**src/rtl/pipeline_stall_ctrl.sv**
```systemverilog
// pipeline_stall_ctrl
//   Central stall/flush sequencer for the 5-stage RV32I pipeline. It merges
//   four inputs into one set of pipeline controls:
//     - the load-use stall from the hazard detector
//     - instruction-fetch waits
//     - data-memory waits
//     - EX-stage redirects
//   A redirect that arrives while a fetch is outstanding is held until that
//   fetch returns. The returning wrong-path instruction is then discarded
//   instead of being latched into IF/ID.
//
//   Optional feature: define STALL_CTRL_PERF_EN to build the performance
//   counters. When it is undefined, the four counter ports are tied to 0.
//
// Ports
//   clk, rst                 clock (rising edge), asynchronous active-low reset
//   hd_stall_i               load-use stall request
//   if_req_i / if_resp_i     fetch outstanding / instruction response valid
//   mem_req_i / mem_resp_i   load/store outstanding / data response valid
//   redirect_i, redirect_pc_i  EX redirect request and target
//   pc_write_o, pc_sel_redirect_o, pc_target_o  PC register and mux control
//   *_write_o                pipeline register enables
//   if_id_flush_o, id_ex_bubble_o, fetch_discard_o  flush/bubble/discard
//   *_cnt_o                  performance counters (32-bit, wrapping)
module pipeline_stall_ctrl #(
  parameter int unsigned width = 32
) (
  input  logic             clk,
  input  logic             rst,
  input  logic             hd_stall_i,
  input  logic             if_req_i,
  input  logic             if_resp_i,
  input  logic             mem_req_i,
  input  logic             mem_resp_i,
  input  logic             redirect_i,
  input  logic [width-1:0] redirect_pc_i,
  output logic             pc_write_o,
  output logic             pc_sel_redirect_o,
  output logic [width-1:0] pc_target_o,
  output logic             if_id_write_o,
  output logic             id_ex_write_o,
  output logic             ex_mem_write_o,
  output logic             mem_wb_write_o,
  output logic             if_id_flush_o,
  output logic             id_ex_bubble_o,
  output logic             fetch_discard_o,
  output logic [31:0]      mem_stall_cnt_o,
  output logic [31:0]      if_stall_cnt_o,
  output logic [31:0]      ld_use_cnt_o,
  output logic [31:0]      flush_cnt_o
);

  localparam int unsigned CNT_W = 32;

  localparam logic [1:0] ST_RUN        = 2'd0;
  localparam logic [1:0] ST_IF_REDIR   = 2'd1;
  localparam logic [1:0] ST_REDIR_HOLD = 2'd2;

  logic [1:0]       state_q, state_d;
  logic [width-1:0] pend_pc_q, pend_pc_d;
  logic             mem_busy, if_busy;
  logic             redir_apply, if_stall_hit, ld_use_hit;

  assign mem_busy = mem_req_i & ~mem_resp_i;
  assign if_busy  = if_req_i  & ~if_resp_i;

  // State and deferred redirect target
  always_ff @(posedge clk or negedge rst) begin
    if (!rst) begin
      state_q   <= ST_RUN;
      pend_pc_q <= '0;
    end else begin
      state_q   <= state_d;
      pend_pc_q <= pend_pc_d;
    end
  end

  // Next state and combinational pipeline controls
  always_comb begin
    state_d           = state_q;
    pend_pc_d         = pend_pc_q;
    pc_write_o        = 1'b0;
    pc_sel_redirect_o = 1'b0;
    pc_target_o       = redirect_pc_i;
    if_id_write_o     = 1'b0;
    id_ex_write_o     = 1'b0;
    ex_mem_write_o    = 1'b0;
    mem_wb_write_o    = 1'b0;
    if_id_flush_o     = 1'b0;
    id_ex_bubble_o    = 1'b0;
    fetch_discard_o   = 1'b0;
    redir_apply       = 1'b0;
    if_stall_hit      = 1'b0;
    ld_use_hit        = 1'b0;

    case (state_q)
      ST_RUN: begin
        if (mem_busy) begin
          // Whole pipe frozen; EX re-presents any redirect later.
        end else if (redirect_i && !if_busy) begin
          redir_apply = 1'b1;
        end else if (redirect_i || if_busy || hd_stall_i) begin
          // Front-end holds, a bubble enters ID/EX, and the back-end drains.
          id_ex_write_o  = 1'b1;
          ex_mem_write_o = 1'b1;
          mem_wb_write_o = 1'b1;
          id_ex_bubble_o = 1'b1;
          if_stall_hit   = if_busy;
          ld_use_hit     = !redirect_i && !if_busy;
          if (redirect_i) begin
            pend_pc_d = redirect_pc_i;
            state_d   = ST_IF_REDIR;
          end
        end else begin
          pc_write_o     = 1'b1;
          if_id_write_o  = 1'b1;
          id_ex_write_o  = 1'b1;
          ex_mem_write_o = 1'b1;
          mem_wb_write_o = 1'b1;
        end
      end

      ST_IF_REDIR: begin
        pc_target_o     = pend_pc_q;
        id_ex_bubble_o  = 1'b1;
        fetch_discard_o = if_resp_i;
        if_id_flush_o   = if_resp_i;
        if (mem_busy) begin
          if (if_resp_i) state_d = ST_REDIR_HOLD;
        end else if (if_resp_i) begin
          redir_apply = 1'b1;
          state_d     = ST_RUN;
        end else begin
          id_ex_write_o  = 1'b1;
          ex_mem_write_o = 1'b1;
          mem_wb_write_o = 1'b1;
          if_stall_hit   = if_busy;
        end
      end

      ST_REDIR_HOLD: begin
        pc_target_o = pend_pc_q;
        if (!mem_busy) begin
          redir_apply = 1'b1;
          state_d     = ST_RUN;
        end
      end

      default: state_d = ST_RUN;
    endcase

    // Applying a redirect: load PC from the mux target, flush IF/ID, bubble ID/EX.
    if (redir_apply) begin
      pc_write_o        = 1'b1;
      pc_sel_redirect_o = 1'b1;
      if_id_write_o     = 1'b1;
      id_ex_write_o     = 1'b1;
      ex_mem_write_o    = 1'b1;
      mem_wb_write_o    = 1'b1;
      if_id_flush_o     = 1'b1;
      id_ex_bubble_o    = 1'b1;
    end

    // Controls are forced quiet while reset is asserted.
    if (!rst) begin
      pc_write_o        = 1'b0;
      pc_sel_redirect_o = 1'b0;
      pc_target_o       = '0;
      if_id_write_o     = 1'b0;
      id_ex_write_o     = 1'b0;
      ex_mem_write_o    = 1'b0;
      mem_wb_write_o    = 1'b0;
      if_id_flush_o     = 1'b0;
      id_ex_bubble_o    = 1'b0;
      fetch_discard_o   = 1'b0;
    end
  end

`ifdef STALL_CTRL_PERF_EN
  logic [CNT_W-1:0] mem_stall_cnt_q, if_stall_cnt_q, ld_use_cnt_q, flush_cnt_q;

  // Performance counters, wrapping modulo 2^32
  always_ff @(posedge clk or negedge rst) begin
    if (!rst) begin
      mem_stall_cnt_q <= '0;
      if_stall_cnt_q  <= '0;
      ld_use_cnt_q    <= '0;
      flush_cnt_q     <= '0;
    end else begin
      if (mem_busy)     mem_stall_cnt_q <= mem_stall_cnt_q + CNT_W'(1);
      if (if_stall_hit) if_stall_cnt_q  <= if_stall_cnt_q + CNT_W'(1);
      if (ld_use_hit)   ld_use_cnt_q    <= ld_use_cnt_q + CNT_W'(1);
      if (redir_apply)  flush_cnt_q     <= flush_cnt_q + CNT_W'(1);
    end
  end

  assign mem_stall_cnt_o = mem_stall_cnt_q;
  assign if_stall_cnt_o  = if_stall_cnt_q;
  assign ld_use_cnt_o    = ld_use_cnt_q;
  assign flush_cnt_o     = flush_cnt_q;
`else
  logic unused_perf;
  assign unused_perf     = &{1'b0, redir_apply, if_stall_hit, ld_use_hit};
  assign mem_stall_cnt_o = '0;
  assign if_stall_cnt_o  = '0;
  assign ld_use_cnt_o    = '0;
  assign flush_cnt_o     = '0;
`endif

endmodule

```
**config.mk**
```make
export PLATFORM = ihp-sg13g2
export DESIGN_NAME = pipeline_stall_ctrl
export DESIGN_NICKNAME = d
export VERILOG_FILES = /design/src/rtl/pipeline_stall_ctrl.sv
export SDC_FILE = /design/constraint.sdc
export NUM_CORES = 1
export LEC_CHECK = 0
export BUFFER_PORTS_ARGS = -buffer_cell sg13g2_buf_2
export CORE_MARGIN = 20
export CORE_UTILIZATION = 30
export CTS_CLUSTER_DIAMETER = 30
export DETAILED_ROUTE_END_ITERATION = 12
export PLACE_DENSITY_LB_ADDON = 0.08
export SYNTH_ARGS = -nofsm -noshare
export SYNTH_HDL_FRONTEND = slang
export SYNTH_SLANG_ARGS = --single-unit
```
**constraint.sdc**
```tcl
create_clock -name clk -period 1.18 [get_ports clk]
set_clock_uncertainty 0.2 [all_clocks]
set_input_delay 0.236 -clock clk [delete_from_list [all_inputs] [get_ports clk]]
set_output_delay 0.236 -clock clk [all_outputs]
set_load 0.03 [all_outputs]
```
Yosys cells after proc, flatten, opt, wreduce, memory -nomap -nowiden. Index checks and enable logic that the tools add are counted.

Bits in latches: 0. RAM bits: 0. Logic and storage cells: 66. Memories: 0. Register bits after elaboration: 34. Input bits: 40. Output and inout port bits: 169. Memory bits (read-only): 0.

Multiply operators: 0. Reductions and logical operators: 8. Add/sub/neg operators: 0. Mux-type cells: 42. Magnitude comparators: 0. Divide/modulo/power cells: 0. Bitwise logic cells: 6. Equality and inequality tests: 8. Shift-type cells: 0.

Operators by type and width (count): $mux W32 (2); $mux W1 (28); $mux W2 (8); $ne A2 B2 Y1 const B (6); $pmux W2 S3 (1); $reduce_and A6 Y1 (1); $reduce_and A5 Y1 (1); $not A1 Y1 (4); $pmux W1 S2 (2); $pmux W1 S3 (1); $and A1 B1 Y1 (2); $eq A2 B1 Y1 const B (1); $eq A2 B2 Y1 const B (1); $logic_not A2 Y1 (1); $logic_or A1 B1 Y1 (2); $reduce_or A2 Y1 (1); $logic_and A1 B1 Y1 (1); $logic_not A1 Y1 (1).

Logic depth before layout (Yosys ltp). Gate-level depths: netlist of run 1.

Word-level depth: 10. Gate-level depth with buffers: 6. Mapped depth without buffers: 4.

Least setup slack after synthesis of run 1. OpenSTA, ideal clock, no wires.

Path type: input to output. Start point: input port if_req_i. End point: output port pc_write_o. Buffers on the path: 1. Required time: 744 ps. Setup slack: -214 ps. Arrival: 958 ps. Cell stages on the path: 5. Cell sequence: nor2b_2 o21ai_1 nand4_1 nand2_1 buf_1.

Cells in the longest elaborated chain, start to end: 9. Elaborated cells on any way between the ends: 14. Classes of those cells: mux (9); bitwise (1); reduce/logical (4).

Ends and longest elaborated chain: from (decl) (RTL line 31) `input logic if_req_i,`; $and A1 B1 Y1 (*) (RTL line 65) `assign if_busy = if_req_i & ~if_resp_i;`; $logic_or A1 B1 Y1 (2 in series) (RTL line 102) `end else if (redirect_i || if_busy || hd_stall_i) begin`; $mux W1 (4 in series); $mux W1 (*) (2 in series); to (decl) (RTL line 37) `output logic pc_write_o,`.

Mark *: on every way between the ends. The rest lies on a longest branch, timed or not.

Worst setup path in the final report of run 1.
Start point: register state_q[1]. End point: output port pc_target_o[21].

Cells in the longest elaborated chain, start to end: 4. Elaborated cells on any way between the ends: 5. Classes of those cells: eq/ne (2); mux (2); reduce/logical (1).

Ends and longest elaborated chain: from (decl) (RTL line 59) `logic [1:0] state_q, state_d;`; from (signal assigned) (RTL line 73) `state_q <= state_d;`; $eq A2 B1 Y1 or $eq A2 B2 Y1 (tied branches) (RTL line 96) `case (state_q)`; $reduce_or A2 Y1 (no line) (*); $mux W32 (*) (RTL line 96); $mux W32 (*) (RTL line 165) `if (!rst) begin`; to (decl) (RTL line 39) `output logic [width-1:0] pc_target_o,`.

Marks and branches as above.

==> results of run 1 <==
-- power by group through the flow --
stage	sequential (mW)	combinational, mW	clock [mW]
6_report	2.00	1.28	0.597
5_1_grt	2.02	1.36	0.680
4_1_cts	2.00	1.19	0.624
3_5_place_dp	2.01	0.999	0
3_3_place_gp	2.01	1.00	0
2_1_floorplan	1.99	0.854	0
-- synthesized netlist by cell type --
| master | count |
|---|---|
| buf_1 | 135 |
| mux2_1 | 64 |
| dfrbpq_1 | 34 |
| and2_1 | 32 |
| buf_8 | 7 |
| inv_1 | 4 |
| nor2_1 | 4 |
| o21ai_1 | 4 |
| nand2_1 | 3 |
| nand4_1 | 3 |
| a21oi_1 | 2 |
| nand2b_1 | 2 |
| nor2b_1 | 2 |
| nor2b_2 | 2 |
| or2_1 | 2 |
| buf_4 | 1 |
| nand3_1 | 1 |
| nor3_1 | 1 |
| tielo | 1 |
-- logic make-up (layout without fill, tap and decap cells) --
kind of cell	after synthesis	after routing	share of synthesized area, %
other	1	128	0.1598
AOI/OAI and AO/OA	6	6	1.199
buffers and inverters	147	183	26.01
DFF	34	34	36.68
muxes	64	64	25.57
and+or+nand+nor	52	52	10.39
-- cell type report --
type	instances	area, sq um	share of cell area (%)
Tie cell	128	929.0	13.01
Multi-Input combinational cell	122	1778	24.90
Sequential cell	34	1669	23.37
Clock inverter	6	32.66	0.4573
Timing Repair Buffer	163	2571	36.00
Inverter	4	23.59	0.3303
Clock buffer	10	137.9	1.931
-- cells in the final DEF (no fill, tap or decap), types with 2 or more instances in the layout --
cell and instances:
nor2_2 3, dfrbpq_2 2, buf_1 24, inv_1 9
dlygate4sd3_1 29, nand4_1 3, nand2_2 3, nor2b_2 3
dfrbpq_1 32, buf_2 52, buf_16 6, buf_8 46
and2_2 32, buf_4 16, mux2_1 64, tielo 128
o21ai_1 4, nand2b_1 2
-- layer usage --
| metal | wire length [microns] | share of wire (%) |
|---|---|---|
| Metal2 | 6430 | 54 |
| Metal3 | 5460 | 46 |
| Metal4 | 5 | 0.042 |
| Metal5 | 0 | 0 |
-- per-stage QoR --
step	TNS [ns]	hold slack [ns]	cells	power [mW]
global placement	-11.40	0.1091	414	3.015
floorplan	-3.783	0.09915	431	2.848
detailed placement	-12.45	0.1099	414	3.013
global route	-21.90	0.001425	467	4.056
CTS	-17.51	0.0002348	451	3.813
finish	-16.72	0.02222	467	3.873
-- path summary, 6_finish.rpt --
kind | startpoint | to | slack [ns] | depth (start not counted)
min reg2reg | pend_pc_q[19] | pend_pc_q[19] | 0.12 | 1
max in group asynchronous | rst | pend_pc_q[14] | 0.27 | 4
max reg2reg | state_q[0] | pend_pc_q[18] | -0.05 | 7
min in group asynchronous | rst | pend_pc_q[1] | 0.11 | 2
min | redirect_pc_i[18] | pend_pc_q[18] | 0.02 | 2
max | state_q[1] | pc_target_o[21] | -0.42 | 7
-- critical path: stages (launching register included) --
cell and delay (ns):
dfrbpq_2 0.19, nor2b_2 0.08, or2_2 0.17, buf_8 0.10, buf_16 0.08, mux2_1 0.13, and2_2 0.11, buf_8 0.08
-- sequential cells by signal (all words and copies together), names as in the netlist --
register / flops
pend_pc_q: 32
state_q: 2
-- repair_timing --
item                       in CTS  in global routing
gates resized for setup        72                 30
cloned                          0                  0
setup endpoints to repair      72                 73
setup buffers                   7                  5
hold endpoints to repair       16                 13
pin swaps                      17                  8
hold buffers                   16                 13
==> run metrics, run 1 <==
status=finished with violations; failing checks=setup timing; f_max=~620 MHz; clock network power share=15.4%; Placement Setup Slack=-0.2731 ns; DR DRC count=0; Die Span X=approximately 160 microns; synth top area cells=dfrbpq_1 (37%), mux2_1 (26%), buf_1 (22%); Net Sw Power=around 1 mW; Die Height=between 150 and 200 microns; grt peak-use layer=Metal2; GRT Resource Usage Total=between 5 and 6%; final setup vio count=73; H-tree depth=3; Post-DP Area=~5700 sq um; pin count of the biggest net entering global routing=9; # diodes=0; die area=about 27,000 sq um; DR vias=between 1,500 and 2,000; DR pass1 iterations=4; initial antenna violation count=0; gr ovfl total=0; Global Route Metal4 Usage=0%; row count=31; max_slew headroom=between 90% and 100%; DR WL/cell=between 20 and 30 microns; n_taps=0; leakage power=a little over 500 nW; fillers=854; post-layout instance area=7141 sq um; worst path arrival time=about 1.2 ns; Hold Vio Cnt, Final=0; number of global-route vias before repair=2,203; Combinational Power Share=between 30% and 40%; Setup CP Type=register to output pin; first-pass GRT wire length=approximately 16,000 microns; CTS tree=built; global-route track usage on Metal3=around a tenth; Worst-Skew Late Latency=0.22 ns; synthesized instance count=approximately 300; Post-Syn Area=about 4500 sq um; worst-path fanout max=8; Worst Setup End Kind=output pin; Pint=2.884 mW; Avg Inst Size Synth=14.94 sq um; Top Ports=about 210; Core Util, Final=between 40% and 50%; detailed-placement wirelength estimate=about 9800 microns; post-route ant nets=0; Yosys reg bits=34; post-synth top area share=around 37%; DRT iter0 DRCs=64; Reg power frac=roughly half; pwr dens=around 540 nW/um^2; Reg clk slew, reported paths=0.04 ns; worst vdd ir=just over 9 mV; sw frac=25.52%; NumNets Final=around 500; final WL=between 10,000 and 15,000 microns; Seq/Total Area, Yosys=between 30% and 40%; Clock Tree Buf Depth=2; largest area contributor in the netlist=dfrbpq_1; initial core utilization=between 30% and 40%; total clock sinks=34; Area growth, synth to finish=57.25%; YS warnings=1; Vias/cell=4.047; max-fanout violation count=0; startpoint types=register; max cap viols=0; setup slack after layout=-0.4211 ns; Slew @ Worst Pin=slightly below 0.2 ns; Netlist cell types=19; CTS buffer count=9; minimum clock period=about 1.6 ns; root buf cell=buf_4; RSZ-0062 raised after global routing=yes; Slew Limit Fails=0; CP Data Required Time=between 0.7 and 0.8 ns; Tcrit/Tclk final=135.7%; Metal2 Track Usage GR=between 10 and 15%; GPL Wtd Cong=a little under 0.6; IO Port Bufs=80; core area=roughly 14,000 sq um; HP Class=primary input to register; share of post-route cells with drive strength above 1=a little over a third
Power figures use the tool's default switching activity.
==> run 2: changes to the inputs <==
ABC_AREA = 0   (was unset)
CTS_BUF_LIST = sg13g2_buf_4 sg13g2_buf_8   (was unset)
==> run 2 against run 1 <==
  * The flow still finishes with violations (setup timing)
  * Final cell count is the same
  * Worst hold slack lost 0.0026 ns
  * Critical path depth unchanged
  * Sequential share of layout area rose by 0.67 points
  * Flip-flop and latch count is the same
  * Clock power about the same
  * Critical path type unchanged
  * Largest cell class unchanged
==> run metrics, run 2 (synthesized netlist as in run 1, its figures left out) <==
status=finished with violations; failing checks=setup timing; leading cell types in the layout, fill and taps excluded=tielo (128), mux2_1 (64), buf_2 (55); first-pass GRT wire length=16,160 microns (+0.50%); Area growth, synth to finish=52.86%; max cap viols=0 (unchanged); Setup CP Type=register to output pin; Worst-Skew Late Latency=0.22 ns (about the same); Post-DP Area=5659 sq um (unchanged); Vias/cell=4.077 (+0.74%); max-fanout violation count=0 (unchanged); most common cell after layout, fill and taps aside=tielo; final WL=11,840 microns (-0.45%); H-tree depth=3 (unchanged); gr ovfl total=0 (unchanged); setup slack after layout=-0.4311 ns (-0.009940 ns); worst r2r src=state_q[1]; NumNets Final=502 (unchanged); DR pass1 iterations=4 (unchanged); DR vias=1,904 (+0.74%); CP startpoint=state_q[1]; core area=14,340 sq um (unchanged); Reg clk slew, reported paths=0.04 ns (about the same); Core Util, Final=48.40% (-1.4 points); leakage power=519.3 nW (+1.1%); total power=3.831 mW (-1.1%); WHS=0.01967 ns (-0.002554 ns); Slew @ Worst Pin=0.1995 ns (+0.001849 ns); IO Port Bufs=80 (unchanged); final setup vio count=54 (-26%); Worst Setup End Kind=output pin; share of post-route cells with drive strength above 1=35.12% (-0.43 points); CP Data Required Time=0.74 ns (about the same); Slew Limit Fails=0 (unchanged); root buf cell=buf_4; total clock sinks=34 (unchanged); number of flip-flops in the largest register=32 (unchanged); worst path arrival time=1.18 ns (about the same); pwr dens=551.9 nW/um^2 (+1.8%); initial core utilization=31.66% (unchanged); max_slew headroom=92.04% (about the same); HP Class=primary input to register; die area=26,580 sq um (unchanged); DR DRC count=0 (unchanged); Reg with most FFs=pend_pc_q; Tcrit/Tclk final=136.5% (+0.84 points); CTS buffer count=9 (unchanged); CTS tree=built; DRT iter0 DRCs=65 (+1.6%); GRT Resource Usage Total=5.716% (+0.011 points); detailed-placement wirelength estimate=9761 microns (unchanged); post-route insts no fill=467 (unchanged); Top Ports=209 (unchanged); DR WL/cell=25.36 microns (-0.45%); minimum clock period=1.611 ns (+0.009940 ns); GPL Wtd Cong=0.5954 (unchanged); post-route ant nets=0 (unchanged); placed instance count=414 (unchanged); f_max=620.7 MHz (-0.62%); initial antenna violation count=0 (unchanged); # diodes=0 (unchanged); Die Height=163.0 microns (unchanged); n_taps=0 (unchanged); Placement Setup Slack=-0.2731 ns (unchanged); startpoint types=register; Top Registers=pend_pc_q (32), state_q (2); Clock Tree Buf Depth=2 (unchanged); number of global-route vias before repair=2,206 (+0.14%); post-layout instance area=6942 sq um (-2.8%); setup TNS=-15.28 ns (+1.448 ns); worst vdd ir=9.325 mV (+0.34%); row count=31 (unchanged); worst-path fanout max=8 (unchanged); Hold Vio Cnt, Final=0 (unchanged); HP Start=redirect_pc_i[18]; RSZ-0062 raised after global routing=yes; Die Span X=163.0 microns (unchanged); pin count of the biggest net entering global routing=9 (unchanged)
[run 2: cell types whose count changed in the layout (fill, tap and decap cells not counted), sizes merged]
cell	previous run	this run
buf	144	143
inv	10	11
[run 2: layout make-up]
type | instances | area (sq um)
fillers | 869 | 7401
repair buffers | 163 | 2373
multi-input cells | 122 | 1780
flip-flops and latches | 34 | 1669
tie cells | 128 | 929.0
clock buffers | 9 | 130.6
clock inverters | 7 | 38.10
inverters | 4 | 21.77
[run 2: what timing repair did]
action                                  in CTS  in global routing
hold endpoints to repair                    17                 12
pin swaps                                   17                  3
setup buffers                                7                  4
hold buffers                                17                 12
resized for setup                           72                 13
endpoints found under the setup margin      72                 73
[run 2: final timing paths]
check | to | slack (ns) | cells after the start
worst min register to register | pend_pc_q[14] | 0.12 | 1
worst min-delay path | pend_pc_q[18] | 0.02 | 2
worst max-delay path | pc_target_o[21] | -0.43 | 7
min in group asynchronous | pend_pc_q[1] | 0.11 | 2
max in group asynchronous | pend_pc_q[14] | 0.28 | 4
worst max register to register | pend_pc_q[28] | -0.02 | 6
[run 2: report_power, final]
group          internal (mW)  switching, mW  total [mW]
sequential              1.91         0.0839        2.00
combinational          0.636          0.604        1.24
clock                  0.297          0.296       0.594
[run 2: worst max-delay path, stage by stage, from the launching register on]
cell      delay, ns
dfrbpq_2       0.19
nor2b_2        0.09
or2_2          0.17
buf_8          0.10
buf_16         0.08
mux2_1         0.13
and2_2         0.11
buf_8          0.08
[run 2: per-layer routing]
metal   GRT usage [%]  vias up  wire length [microns]
Metal2          12.99      826                   6345
Metal5              0        -                      0
Metal4              0        0                     49
Metal1              -     1074                      -
Metal3          10.16        4                   5447
==> run 3: changes to the inputs <==
CORE_MARGIN = unset   (was 20)
PLACE_DENSITY_LB_ADDON = 0.12   (was 0.08)
==> run 3 against run 2 <==
  * The run still ends with setup timing unresolved
  * Clock power decreased by 2%
  * Utilization fell by 1.7 points
  * Sequential power barely moved
  * Critical path depth unchanged
  * Critical path type unchanged
  * Largest power group unchanged
==> run metrics, run 3 (synthesized netlist as in run 1, its figures left out) <==
status=finished with violations; failing checks=setup timing; pin count of the biggest net entering global routing=9 (unchanged); IO Port Bufs=80 (unchanged); DR WL/cell=23.57 microns (-7.0%); Global Route Metal4 Usage=0% (unchanged); final setup vio count=72 (+33%); row count=32 (+3.2%); worst vdd ir=6.257 mV (-33%); gr ovfl total=0 (unchanged); total clock sinks=34 (unchanged); Tcrit/Tclk final=136.1% (-0.40 points); Worst-Skew Late Latency=0.22 ns (about the same); worst-path fanout max=3 (-5); CTS tree=built; FF/Latch Area=1669 sq um (unchanged); pwr dens=552.8 nW/um^2 (+0.17%); Metal2 Track Usage GR=14.39% (+1.4 points); HP Class=primary input to register; total power=3.822 mW (-0.25%); GPL Wtd Cong=0.5969 (+0.25%); worst r2r src=state_q[0]; post-route ant nets=0 (unchanged); detailed-placement wirelength estimate=8879 microns (-9.0%); Hold Vio Cnt, Final=0 (unchanged); core area=14,810 sq um (+3.2%); H-tree depth=3 (unchanged); Area growth, synth to finish=52.22%; crit path to=pc_target_o[17]; fillers=887 (+2.1%); CP peak stage delay=0.19 ns (about the same); Die Span X=158.0 microns (-3.1%); number of flip-flops in the largest register=32 (unchanged); # diodes=0 (unchanged); n_taps=0 (unchanged); post-route insts no fill=462 (-1.1%); max-fanout violation count=0 (unchanged); footprint of the multi-input gates=1773 sq um (-0.41%); global-route track usage on Metal3=8.918% (-1.2 points); WHS=0.01700 ns (-0.002664 ns); share of post-route cells with drive strength above 1=34.20% (-0.92 points); DR vias=1,847 (-3.0%); DR DRC count=0 (unchanged); initial antenna violation count=0 (unchanged); Worst Setup End Kind=output pin; DRT iter0 DRCs=46 (-29%); Slew Limit Fails=0 (unchanged); root buf cell=buf_4; first-pass GRT wire length=15,510 microns (-4.1%); setup slack after layout=-0.4263 ns (+0.004723 ns); number of global-route vias before repair=2,192 (-0.63%); NumNets Final=498 (-0.80%); initial core utilization=30.67% (-0.99 points); final WL=10,890 microns (-8.0%); RSZ-0062 raised after global routing=yes; Post-DP Area=5688 sq um (+0.51%); Setup CP Type=register to output pin; Vias/cell=3.998 (-1.9%); die area=24,980 sq um (-6.0%); CP Data Required Time=0.74 ns (about the same); CTS buffer count=9 (unchanged); DR pass1 iterations=4 (unchanged); Slew @ Worst Pin=0.1533 ns (-0.04619 ns); reg2reg path depth=6 (unchanged); Top Registers=pend_pc_q (32), state_q (2); grt peak-use layer=Metal2; worst path arrival time=1.17 ns (about the same); leakage power=556.3 nW (+7.1%); post-layout instance area=6913 sq um (-0.42%); cell breakdown of the critical path=nor2b_2 -> or2_1 -> buf_2 -> buf_2 -> mux2_1 -> and2_2 -> buf_4; max_slew headroom=93.89% (+1.8 points); f_max=622.5 MHz (+0.29%); minimum clock period=1.606 ns (-0.004723 ns); placed instance count=416 (+0.48%); worst r2r dst=pend_pc_q[14]; GRT Resource Usage Total=5.676% (-0.040 points); crit-path most repeated cell=buf_2; Clock Tree Buf Depth=2 (unchanged); R2R setup slack=-0.04 ns (-0.02 ns); CP startpoint=state_q[0]; Reg with most FFs=pend_pc_q; Slowest-stage cell, CP=dfrbpq_2; setup TNS=-15.84 ns (-0.5632 ns); most common cell after layout, fill and taps aside=tielo; max cap viols=0 (unchanged); Die Height=158.0 microns (-3.1%); startpoint types=register; Reg clk slew, reported paths=0.04 ns (about the same); Top Ports=209 (unchanged); leading cell types in the layout, fill and taps excluded=tielo (128), mux2_1 (64), buf_2 (54)
==> run 3: cell types whose count changed in the layout (fill, tap and decap cells not counted), sizes merged <==
cell / before / now
dlygate4sd3: 29 / 27
inv: 11 / 10
buf: 143 / 141
==> run 3: area by class of cell <==
cell class	count	share of cell area, %
clock inverter	6	0.4724
sequential	34	24.15
clock buffer	9	1.890
timing repair buffer	159	34.09
tie	128	13.44
multi-input combinational	122	25.64
inverter	4	0.3150
==> run 3: worst min path at each step <==
stage                          to               from  depth (start not counted)  slack (ns)
CTS                 pend_pc_q[24]  redirect_pc_i[24]                          2     0.00009
global route        pend_pc_q[19]  redirect_pc_i[19]                          2      0.0003
detailed placement  pend_pc_q[20]      pend_pc_q[20]                          1        0.11
floorplan           pend_pc_q[10]      pend_pc_q[10]                          1         0.1
finish              pend_pc_q[19]  redirect_pc_i[19]                          2        0.02
global placement    pend_pc_q[11]      pend_pc_q[11]                          1        0.11
==> run 3: what timing repair did <==
action | 4_1_cts | 5_1_grt
hold endpoints to repair | 18 | 9
gates resized for setup | 75 | 2
setup endpoints to repair | 72 | 74
pin swaps | 16 | 3
hold buffers | 18 | 9
setup buffers | 5 | 1
cloned | 0 | 0
==> run 3: stage by stage <==
step / setup WS, ns / utilization [%]
floorplan: -0.1183 / -
global placement: -0.1960 / 38.42
detailed placement: -0.2221 / 38.42
CTS: -0.4530 / 45.55
global route: -0.5356 / 46.69
finish: -0.4263 / 46.69
==> run 3: critical path: cells and delay by family, from the launching register on <==
family / cells / cell delay [ns]
simple gates: 3 / 0.30
flops: 1 / 0.19
mux: 1 / 0.17
buf+inv: 3 / 0.29
==> run 3: per-layer routing <==
| layer | routed length, microns | up-vias |
|---|---|---|
| Metal4 | 108 | 0 |
| Metal5 | 0 | - |
| Metal3 | 4798 | 13 |
| Metal2 | 5984 | 766 |
| Metal1 | - | 1068 |
==> run 3: power by group <==
group          internal (mW)  total [mW]  switching [mW]
clock network          0.294       0.580           0.285
registers               1.91        2.00          0.0850
logic                  0.643        1.24           0.600
